**src/rtl/vga_sync_decoder.sv**
```systemverilog
// vga_sync_decoder: receive-side VGA timing recovery. Registers the sync,
// blank and colour inputs once, recovers active-pixel coordinates, measures
// the frame geometry, locks when the geometry repeats and captures the colour
// of one programmable probe pixel per frame.
module vga_sync_decoder #(
   parameter logic HS_ACTIVE_LOW = 1'b1,
   parameter logic VS_ACTIVE_LOW = 1'b1
) (
   input  logic        clk_vga,
   input  logic        rst,
   input  logic        VGA_HS,
   input  logic        VGA_VS,
   input  logic        VGA_BLANK_N,
   input  logic [7:0]  VGA_R,
   input  logic [7:0]  VGA_G,
   input  logic [7:0]  VGA_B,
   input  logic [11:0] probe_x,
   input  logic [11:0] probe_y,
   output logic [11:0] x,
   output logic [11:0] y,
   output logic        pix_valid,
   output logic        frame_start,
   output logic [11:0] h_total,
   output logic [11:0] h_active,
   output logic [11:0] v_total,
   output logic [11:0] v_active,
   output logic        locked,
   output logic        timing_err,
   output logic [23:0] probe_rgb,
   output logic        probe_valid
);

   localparam logic [1:0] SEARCH  = 2'd0;
   localparam logic [1:0] MEASURE = 2'd1;
   localparam logic [1:0] CHECK   = 2'd2;
   localparam logic [1:0] LOCKED  = 2'd3;
   localparam logic [11:0] SAT    = 12'hFFF;

   // Increment that sticks at the top of the 12-bit range.
   function automatic logic [11:0] satInc(input logic [11:0] v);
      return (v == SAT) ? v : v + 12'd1;
   endfunction

   logic        r_hs, r_vs, r_blank, r_hsD, r_vsD;
   logic [23:0] r_rgb;
   logic [11:0] r_hc, r_ax, r_vc, r_ay;
   logic [11:0] r_candHTot, r_candHAct;
   logic [1:0]  r_state;
   logic [11:0] r_hTotal, r_hActive, r_vTotal, r_vActive;
   logic        r_locked, r_timingErr;
   logic [11:0] r_x, r_y, r_probeX, r_probeY;
   logic        r_pixValid, r_frameStart, r_probeDone, r_probeValid;
   logic [23:0] r_probeRgb;

   logic        w_hsEdge, w_vsEdge, w_lineHadAct;
   logic [11:0] w_hcNext, w_axBase, w_axNext, w_vcH, w_ayH, w_vcNext, w_ayNext;
   logic [11:0] w_lineTot, w_curHTot, w_curHAct, w_curVTot, w_curVAct;
   logic        w_hMis, w_vMis, w_frameMis, w_sat, w_probeHit;

   // Edges and counter next-values; the horizontal update is folded in
   // before the vertical restart so a coincident HS/VS edge counts its line.
   assign w_hsEdge     = r_hs & ~r_hsD;
   assign w_vsEdge     = r_vs & ~r_vsD;
   assign w_lineHadAct = (r_ax != 12'd0);
   assign w_hcNext     = w_hsEdge ? 12'd0 : satInc(r_hc);
   assign w_axBase     = w_hsEdge ? 12'd0 : r_ax;
   assign w_axNext     = r_blank ? satInc(w_axBase) : w_axBase;
   assign w_vcH        = w_hsEdge ? satInc(r_vc) : r_vc;
   assign w_ayH        = (w_hsEdge && w_lineHadAct) ? satInc(r_ay) : r_ay;
   assign w_vcNext     = w_vsEdge ? 12'd0 : w_vcH;
   assign w_ayNext     = w_vsEdge ? 12'd0 : w_ayH;
   assign w_lineTot    = satInc(r_hc);
   assign w_curHTot    = w_hsEdge ? w_lineTot : r_candHTot;
   assign w_curHAct    = (w_hsEdge && w_lineHadAct) ? r_ax : r_candHAct;
   assign w_curVTot    = satInc(r_vc);
   assign w_curVAct    = w_ayH;
   assign w_hMis       = w_hsEdge && ((w_lineTot != r_hTotal) ||
                         (w_lineHadAct && (r_ax != r_hActive)));
   assign w_vMis       = (w_curVTot != r_vTotal) || (w_curVAct != r_vActive);
   assign w_frameMis   = w_vMis || (w_curHTot != r_hTotal) || (w_curHAct != r_hActive);
   assign w_sat        = ((w_hcNext == SAT) && (r_hc != SAT)) ||
                         ((w_axNext == SAT) && (r_ax != SAT)) ||
                         ((w_vcNext == SAT) && (r_vc != SAT)) ||
                         ((w_ayNext == SAT) && (r_ay != SAT));
   assign w_probeHit   = r_blank && r_locked && !r_probeDone &&
                         (w_axBase == r_probeX) && (w_ayNext == r_probeY);

   // Input stage: register everything once, normalise sync polarity, keep
   // the previous sample for edge detection.
   always_ff @(posedge clk_vga or negedge rst) begin
      if (!rst) begin
         r_hs <= 1'b0; r_vs <= 1'b0; r_blank <= 1'b0;
         r_hsD <= 1'b0; r_vsD <= 1'b0; r_rgb <= 24'd0;
      end else begin
         r_hs    <= HS_ACTIVE_LOW ? ~VGA_HS : VGA_HS;
         r_vs    <= VS_ACTIVE_LOW ? ~VGA_VS : VGA_VS;
         r_blank <= VGA_BLANK_N;
         r_rgb   <= {VGA_R, VGA_G, VGA_B};
         r_hsD   <= r_hs;
         r_vsD   <= r_vs;
      end
   end

   // Position counters plus the most recent line's length and active width.
   always_ff @(posedge clk_vga or negedge rst) begin
      if (!rst) begin
         r_hc <= 12'd0; r_ax <= 12'd0; r_vc <= 12'd0; r_ay <= 12'd0;
         r_candHTot <= 12'd0; r_candHAct <= 12'd0;
      end else begin
         r_hc       <= w_hcNext;
         r_ax       <= w_axNext;
         r_vc       <= w_vcNext;
         r_ay       <= w_ayNext;
         r_candHTot <= w_curHTot;
         r_candHAct <= w_curHAct;
      end
   end

   // Lock FSM and measurement outputs; saturation overrides everything.
   always_ff @(posedge clk_vga or negedge rst) begin
      if (!rst) begin
         r_state <= SEARCH; r_locked <= 1'b0; r_timingErr <= 1'b0;
         r_hTotal <= 12'd0; r_hActive <= 12'd0;
         r_vTotal <= 12'd0; r_vActive <= 12'd0;
      end else begin
         r_timingErr <= 1'b0;
         case (r_state)
            SEARCH: if (w_vsEdge) r_state <= MEASURE;
            MEASURE: if (w_vsEdge) begin
               r_hTotal <= w_curHTot; r_hActive <= w_curHAct;
               r_vTotal <= w_curVTot; r_vActive <= w_curVAct;
               r_state  <= CHECK;
            end
            CHECK: if (w_vsEdge) begin
               if (w_frameMis) begin
                  r_hTotal <= w_curHTot; r_hActive <= w_curHAct;
                  r_vTotal <= w_curVTot; r_vActive <= w_curVAct;
                  r_timingErr <= 1'b1;
               end else begin
                  r_state  <= LOCKED;
                  r_locked <= 1'b1;
               end
            end
            LOCKED: begin
               if (w_hMis) begin
                  r_hTotal <= w_lineTot;
                  if (w_lineHadAct) r_hActive <= r_ax;
                  r_timingErr <= 1'b1; r_locked <= 1'b0; r_state <= CHECK;
               end
               if (w_vsEdge && w_vMis) begin
                  r_vTotal <= w_curVTot; r_vActive <= w_curVAct;
                  r_timingErr <= 1'b1; r_locked <= 1'b0; r_state <= CHECK;
               end
            end
            default: r_state <= SEARCH;
         endcase
         if (w_sat) begin
            r_state <= SEARCH; r_locked <= 1'b0; r_timingErr <= 1'b1;
         end
      end
   end

   // Coordinates, frame pulse and one-shot probe capture.
   always_ff @(posedge clk_vga or negedge rst) begin
      if (!rst) begin
         r_x <= 12'd0; r_y <= 12'd0; r_pixValid <= 1'b0; r_frameStart <= 1'b0;
         r_probeX <= 12'd0; r_probeY <= 12'd0; r_probeDone <= 1'b0;
         r_probeRgb <= 24'd0; r_probeValid <= 1'b0;
      end else begin
         r_pixValid   <= r_blank;
         r_frameStart <= w_vsEdge;
         r_probeValid <= w_probeHit;
         if (r_blank) begin
            r_x <= w_axBase;
            r_y <= w_ayNext;
         end
         if (w_vsEdge) begin
            r_probeX    <= probe_x;
            r_probeY    <= probe_y;
            r_probeDone <= 1'b0;
         end else if (w_probeHit) begin
            r_probeDone <= 1'b1;
         end
         if (w_probeHit) r_probeRgb <= r_rgb;
      end
   end

   assign x           = r_x;
   assign y           = r_y;
   assign pix_valid   = r_pixValid;
   assign frame_start = r_frameStart;
   assign h_total     = r_hTotal;
   assign h_active    = r_hActive;
   assign v_total     = r_vTotal;
   assign v_active    = r_vActive;
   assign locked      = r_locked;
   assign timing_err  = r_timingErr;
   assign probe_rgb   = r_probeRgb;
   assign probe_valid = r_probeValid;

endmodule

```
**config.mk**
```make
export PLATFORM = ihp-sg13g2
export DESIGN_NAME = vga_sync_decoder
export DESIGN_NICKNAME = d
export VERILOG_FILES = /design/src/rtl/vga_sync_decoder.sv
export SDC_FILE = /design/constraint.sdc
export NUM_CORES = 1
export LEC_CHECK = 0
export CELL_PAD_IN_SITES_DETAIL_PLACEMENT = 1
export CELL_PAD_IN_SITES_GLOBAL_PLACEMENT = 1
export CORE_ASPECT_RATIO = 1.1
export CORE_MARGIN = 24
export CORE_UTILIZATION = 50
export DETAILED_ROUTE_END_ITERATION = 10
export DONT_BUFFER_PORTS = 1
export PLACE_DENSITY = 0.9
export SYNTH_ARGS = -nofsm -noshare
export SYNTH_HDL_FRONTEND = slang
export SYNTH_SLANG_ARGS = --single-unit
```
**constraint.sdc**
```tcl
create_clock -name clk_vga -period 5.3 [get_ports clk_vga]
set_clock_uncertainty 0.2 [all_clocks]
set_input_delay 0.265 -clock clk_vga [delete_from_list [all_inputs] [get_ports clk_vga]]
set_output_delay 0.265 -clock clk_vga [all_outputs]
set_load 0.02 [all_outputs]
```
---- Word-level counts from Yosys, hierarchy flattened ----
Index checks and enable logic that the tools add are counted.
storage, ports and cells
  word-level logic and storage cells ...... 158
  output and inout port bits .............. 101
  flip-flop bits (word level) ............. 229
cells by class
  mux-type cells .......................... 56
  reduce and logical (&&, ||, !) cells .... 30
  eq/ne operators ......................... 34
  add/subtract/negate cells ............... 4
  bitwise gates (word level) .............. 6
operators by type and width
  operator                 number
  $mux W12                 30
  $pmux W12 S3             4
  $eq A12 B12 Y1 const B   8
  $ne A12 B12 Y1           6
  $add A12 B1 Y12 const B  4
  $ne A12 B12 Y1 const B   4
  $eq A12 B12 Y1           2
  $reduce_and A5 Y1        3
  $mux W2                  7
  $logic_and A1 B1 Y1      12
  $mux W1                  12
  $ne A2 B2 Y1 const B     6
  $ne A3 B3 Y1 const B     4
  $reduce_bool A12 Y1      1
  $pmux W2 S4              1
  $logic_or A1 B1 Y1       7
  $reduce_and A6 Y1        1
  $reduce_bool A3 Y1       2
  $eq A2 B2 Y1 const B     2
  $ne A4 B4 Y1 const B     1
  $not A1 Y1               4
  $pmux W1 S2              2
  $reduce_and A4 Y1        1
  $and A1 B1 Y1            2
  4 further kinds          4

---- Longest topological paths before layout ----
  word-level depth ........................ 13
  mapped depth ............................ 17
  depth with buffers taken out ............ 11

---- Least setup slack after synthesis ----
No wires, ideal clock.
  kind .................................... register to register
  start point ............................. register r_ay[2]
  end point ............................... register r_hTotal[11] (netlist: h_total[11])
  data required time ...................... 4982 ps
  path buffers ............................ 5
  arrival ................................. 1967 ps
  setup slack ............................. 3014 ps
  stages on the path, launching flop included .. 16
  path through ............................ dfrbpq_1 -> buf_8 -> nand4_1 -> buf_4 -> nor4_2 -> nand3_1 -> and3_1 -> buf_2 -> xnor2_1 -> and4_1 -> nand4_1 -> o21ai_1 -> buf_2 -> nand2_2 -> buf_8 -> mux2_1
between the ends
  cells in the longest elaborated chain, start to end .. 9
  elaborated cells on any way between the ends .. 10
  classes of those cells .................. add/sub: 1; eq/ne: 3; mux: 2; reduce/logical: 4
RTL lines
  what                                                      line  source
  start: declaration                                        46    logic [11:0] r_hc, r_ax, r_vc, r_ay;
  start signal: assignment                                  113   r_ay <= w_ayNext;
  $add A12 B1 Y12 / $eq A12 B12 Y1 (equally long branches)  41    return (v == SAT) ? v : v + 12'd1;
  $mux W12                                                  41
  $mux W12 (*)                                              69    assign w_ayH = (w_hsEdge && w_lineHadAct) ? satInc(r_ay) : r_ay;
  $ne A12 B12 Y1 (*)                                        79    assign w_vMis = (w_curVTot != r_vTotal) || (w_curVAct != r_vActive);
  $logic_or A1 B1 Y1 (*)                                    79
  $logic_or A1 B1 Y1 (*) (2 in a row)                       80    assign w_frameMis = w_vMis || (w_curHTot != r_hTotal) || (w_curHAct != r_hActive);
  $ne A2 B2 Y1 (no line) (*)                                n/a
  $reduce_and A5 Y1 (no line) (*)                           n/a
  end signal: assignment                                    130   r_hTotal <= w_curHTot; r_hActive <= w_curHAct;
  end signal: assignment                                    136   r_hTotal <= w_curHTot; r_hActive <= w_curHAct;
  end signal: assignment                                    146   r_hTotal <= w_lineTot;
  end: declaration                                          49    logic [11:0] r_hTotal, r_hActive, r_vTotal, r_vActive;
Mark *: on every way between the ends. The rest lies on a longest branch, timed or not.
A chain may end at the register's enable or synchronous reset.

---- Worst setup path in the final report ----
  start point ............................. register r_ax[3]
  end point ............................... register r_hActive[1] (netlist: h_active[1])
between the ends
  cells in the longest elaborated chain, start to end .. 9
  elaborated cells on any way between the ends .. 21
  classes of those cells .................. eq/ne: 6; mux: 6; reduce/logical: 9
RTL lines
  what                             line    source
  start: declaration               46
  start signal: assignment         111     r_ax <= w_axNext;
  $reduce_bool A12 Y1              64      assign w_lineHadAct = (r_ax != 12'd0);
  $logic_and A1 B1 Y1              69, 74
  $mux W12                         69
  $ne A12 B12 Y1                   79
  $logic_or A1 B1 Y1               79
  $logic_or A1 B1 Y1 (2 in a row)  80
  $ne A2 B2 Y1 (no line)           n/a
  $reduce_and A6 Y1 (no line)      n/a
  end signal: assignment           130
  end signal: assignment           136
  end signal: assignment           147     if (w_lineHadAct) r_hActive <= r_ax;
  end: declaration                 49
Parallel ways exist; a longest one is shown, timed or not. The select of a mux whose other input is x is not followed.

==> qor.txt <==
Yosys warning count = 1
Wirelength per Cell = 42.3 µm
part of the Yosys area used for sequential elements = 47.7%
vias per cell = 7.87
total number of vias = 11700
WS Path Type = reg2reg
Mean Syn Cell Area = 16.5 µm²
nets = 1539
P_leak = 1290 nW
post-layout util = 55.4%
initial drt markers = 1020
Clock Tree Buf Depth = 3
cell count after synthesis = 1428
Tot Pwr = 5.42 mW
min-delay worst type = in2async
CTS sink cnt = 229
initial antenna violation count = 0
period utilization = 68.6%
CP delay by family, top = simple AND/OR/NAND/NOR gates
number of distinct library cells after synthesis = 34
Worst EP arrival = 3610 ps
Worst EP required = 5270 ps
largest net degree at the start of global routing = 210
setup TNS = 0 ps
Tap Cells = 0
outcome = complete, but fails checks
global-route wire length before repair = 93000 µm
Starting Density = 51.1%
peak supply drop = 1.92 mV
WL final = 63000 µm
post-synth top area share = 47.7%
Worst path max stage delay = 350 ps
slowest CP cell = o21ai_1
CP Max Fanout = 8
Row Count = 59
post-CTS sizing = 0
Pre-antenna DRT Iters = 5
Max-slew headroom = 80.8%
Setup WS post-layout = 1660 ps
final setup fails = 0
top post-synthesis cells by area = dfrbpq_1, mux2_1, o21ai_1
failing checks = negative hold slack
Num CTS Buffers = 38
aggregate global routing overflow = 0
most used cell, CP = buf_1
largest area contributor in the netlist = dfrbpq_1
TritonCTS clock tree = done
Max Clk Rate = 275 MHz
RePlAce Congestion = 0.544
clk slew on worst S/H paths = 30 ps
clock root buffer = buf_8
Clk Latency, worst-skew pair = 300 ps
synthesized area = 23500 µm²
Hold WS = -82.8 ps
Detail Placement HPWL = 42700 µm
P&R area growth vs syn = 8.45%
critical path endpoint category = flip-flop
most numerous cell in the Yosys netlist = dfrbpq_1
drc violations = 0
Total GRT Usage = 11.6%
Die Y = 275 µm
pwr dens = 212 nW/µm²
most frequent cells after synthesis = dfrbpq_1, o21ai_1, nor2_1
H-tree depth = 3
layout cell share with drive strength beyond 1 = 3.76%
RSZ-0062 raised after global routing = false
Max-Cap Viols = 0
post-layout min period = 3640 ps
Hold Vio Cnt, Final = 107
crit-path cells = nor4_2 > nand3_1 > buf_1 > buf_1 > and3_1 > nor3_2 > xnor2_1 > nor3_1 > nand4_1 > o21ai_1 > buf_1 > and2_2 > buf_1 > a21o_1
Core Region = 46000 µm²
Synth Register Bits = 229
Die W = 255 µm
post-CTS setup buffer count = 0
ant diodes = 0
ys flop type = dfrbpq_1
syn_nets = 1481
worst path bufs/invs = 4
max-fanout violation count = 0
I/O pin total = 154
antenna viol nets, final = 0
input/output buffers = 0
vias in the first global route = 11400
Worst setup SP type = flip-flop
fin. max-slew vios = 0
Worst Max-Slew Pin Slew = 482 ps
die area = 70100 µm²
setup slack at placement = 1840 ps
[area by class of cell]
class,count,area [µm²]
clock buffer,42,1690
timing repair buffer,158,1630
fill,2928,20500
inverter,79,430
sequential,229,11200
multi-input combinational,980,10500
[repair_timing]
item | CTS | global route
hold buffers | 53 | 0
endpoints found under the setup margin | 0 | 0
hold endpoints to repair | 70 | 0
[layer usage]
metal	share of wire, %	track usage (%)	wire [µm]	up-vias
Metal1	-	-	-	5272
Metal5	0.20	0	127	-
Metal2	52	30.6	32600	5770
Metal3	40	16.3	25500	653
Metal4	7.5	1.02	4750	16
[final timing paths]
path / endpoint / slack [ps] / cells past startpoint / startpoint
max: h_active[1]$_DFFE_PN0P_ / 1660 / 14 / r_ax[3]$_DFF_PN0_
min: r_rgb[0]$_DFF_PN0_ / -80 / 0 / rst
max reg2reg: h_active[1]$_DFFE_PN0P_ / 1660 / 14 / r_ax[3]$_DFF_PN0_
min reg2reg: r_hsD$_DFF_PN0_ / 10 / 0 / r_hs$_DFF_PN0_
max in group asynchronous: r_rgb[5]$_DFF_PN0_ / 4110 / 3 / rst
min in group clk_vga: r_hsD$_DFF_PN0_ / 10 / 0 / r_hs$_DFF_PN0_
[power breakdown]
| part | internal, mW | switching [mW] |
|---|---|---|
| registers | 2.62 | 0.286 |
| logic | 0.373 | 0.556 |
| clock network | 1.01 | 0.562 |
| total | 4.01 | 1.40 |
[state kept, by name, summed over array words and instances, names as in the netlist, 2 cells and up]
signal and cells:
r_ay 12, v_active 12, x 12, r_state 2
r_ax 12, r_probeX 12, r_rgb 24, h_active 12
r_vc 12, y 12, r_hc 12, r_candHAct 12
r_probeY 12, probe_rgb 24, v_total 12, r_candHTot 12
h_total 12
[metrics by stage]
| stage | cells | area, µm² |
|---|---|---|
| 2_1_floorplan | 1428 | 23500 |
| 3_5_place_dp | 1390 | 22900 |
| 4_1_cts | 1485 | 25500 |
| 5_1_grt | 1488 | 25500 |
| 6_report | 1488 | 25500 |
| 3_3_place_gp | 1390 | 22900 |
[cell usage in the layout, fill, tap and decap left out, types with 25 or more instances in the layout]
cell           count
dfrbpq_1         229
o21ai_1          117
nor2_1           116
buf_1            105
nand2_1           99
mux2_1            94
nand3_1           92
inv_1             79
a21oi_1           67
dlygate4sd3_1     53
nand4_1           41
a221oi_1          40
xnor2_1           35
buf_16            32
and2_1            31
xor2_1            31
a21o_1            30
nor3_1            25
[cell families (layout without fill, tap and decap cells)]
group / Yosys count / after routing / share of synthesized area [%]
flops: 229 / 229 / 47.7
buf+inv: 219 / 279 / 7.48
xor+xnor: 66 / 66 / 4.08
mux: 94 / 94 / 7.26
simple gates: 541 / 541 / 21.1
compound gates: 279 / 279 / 12.4
Power figures use the tool's default switching activity.
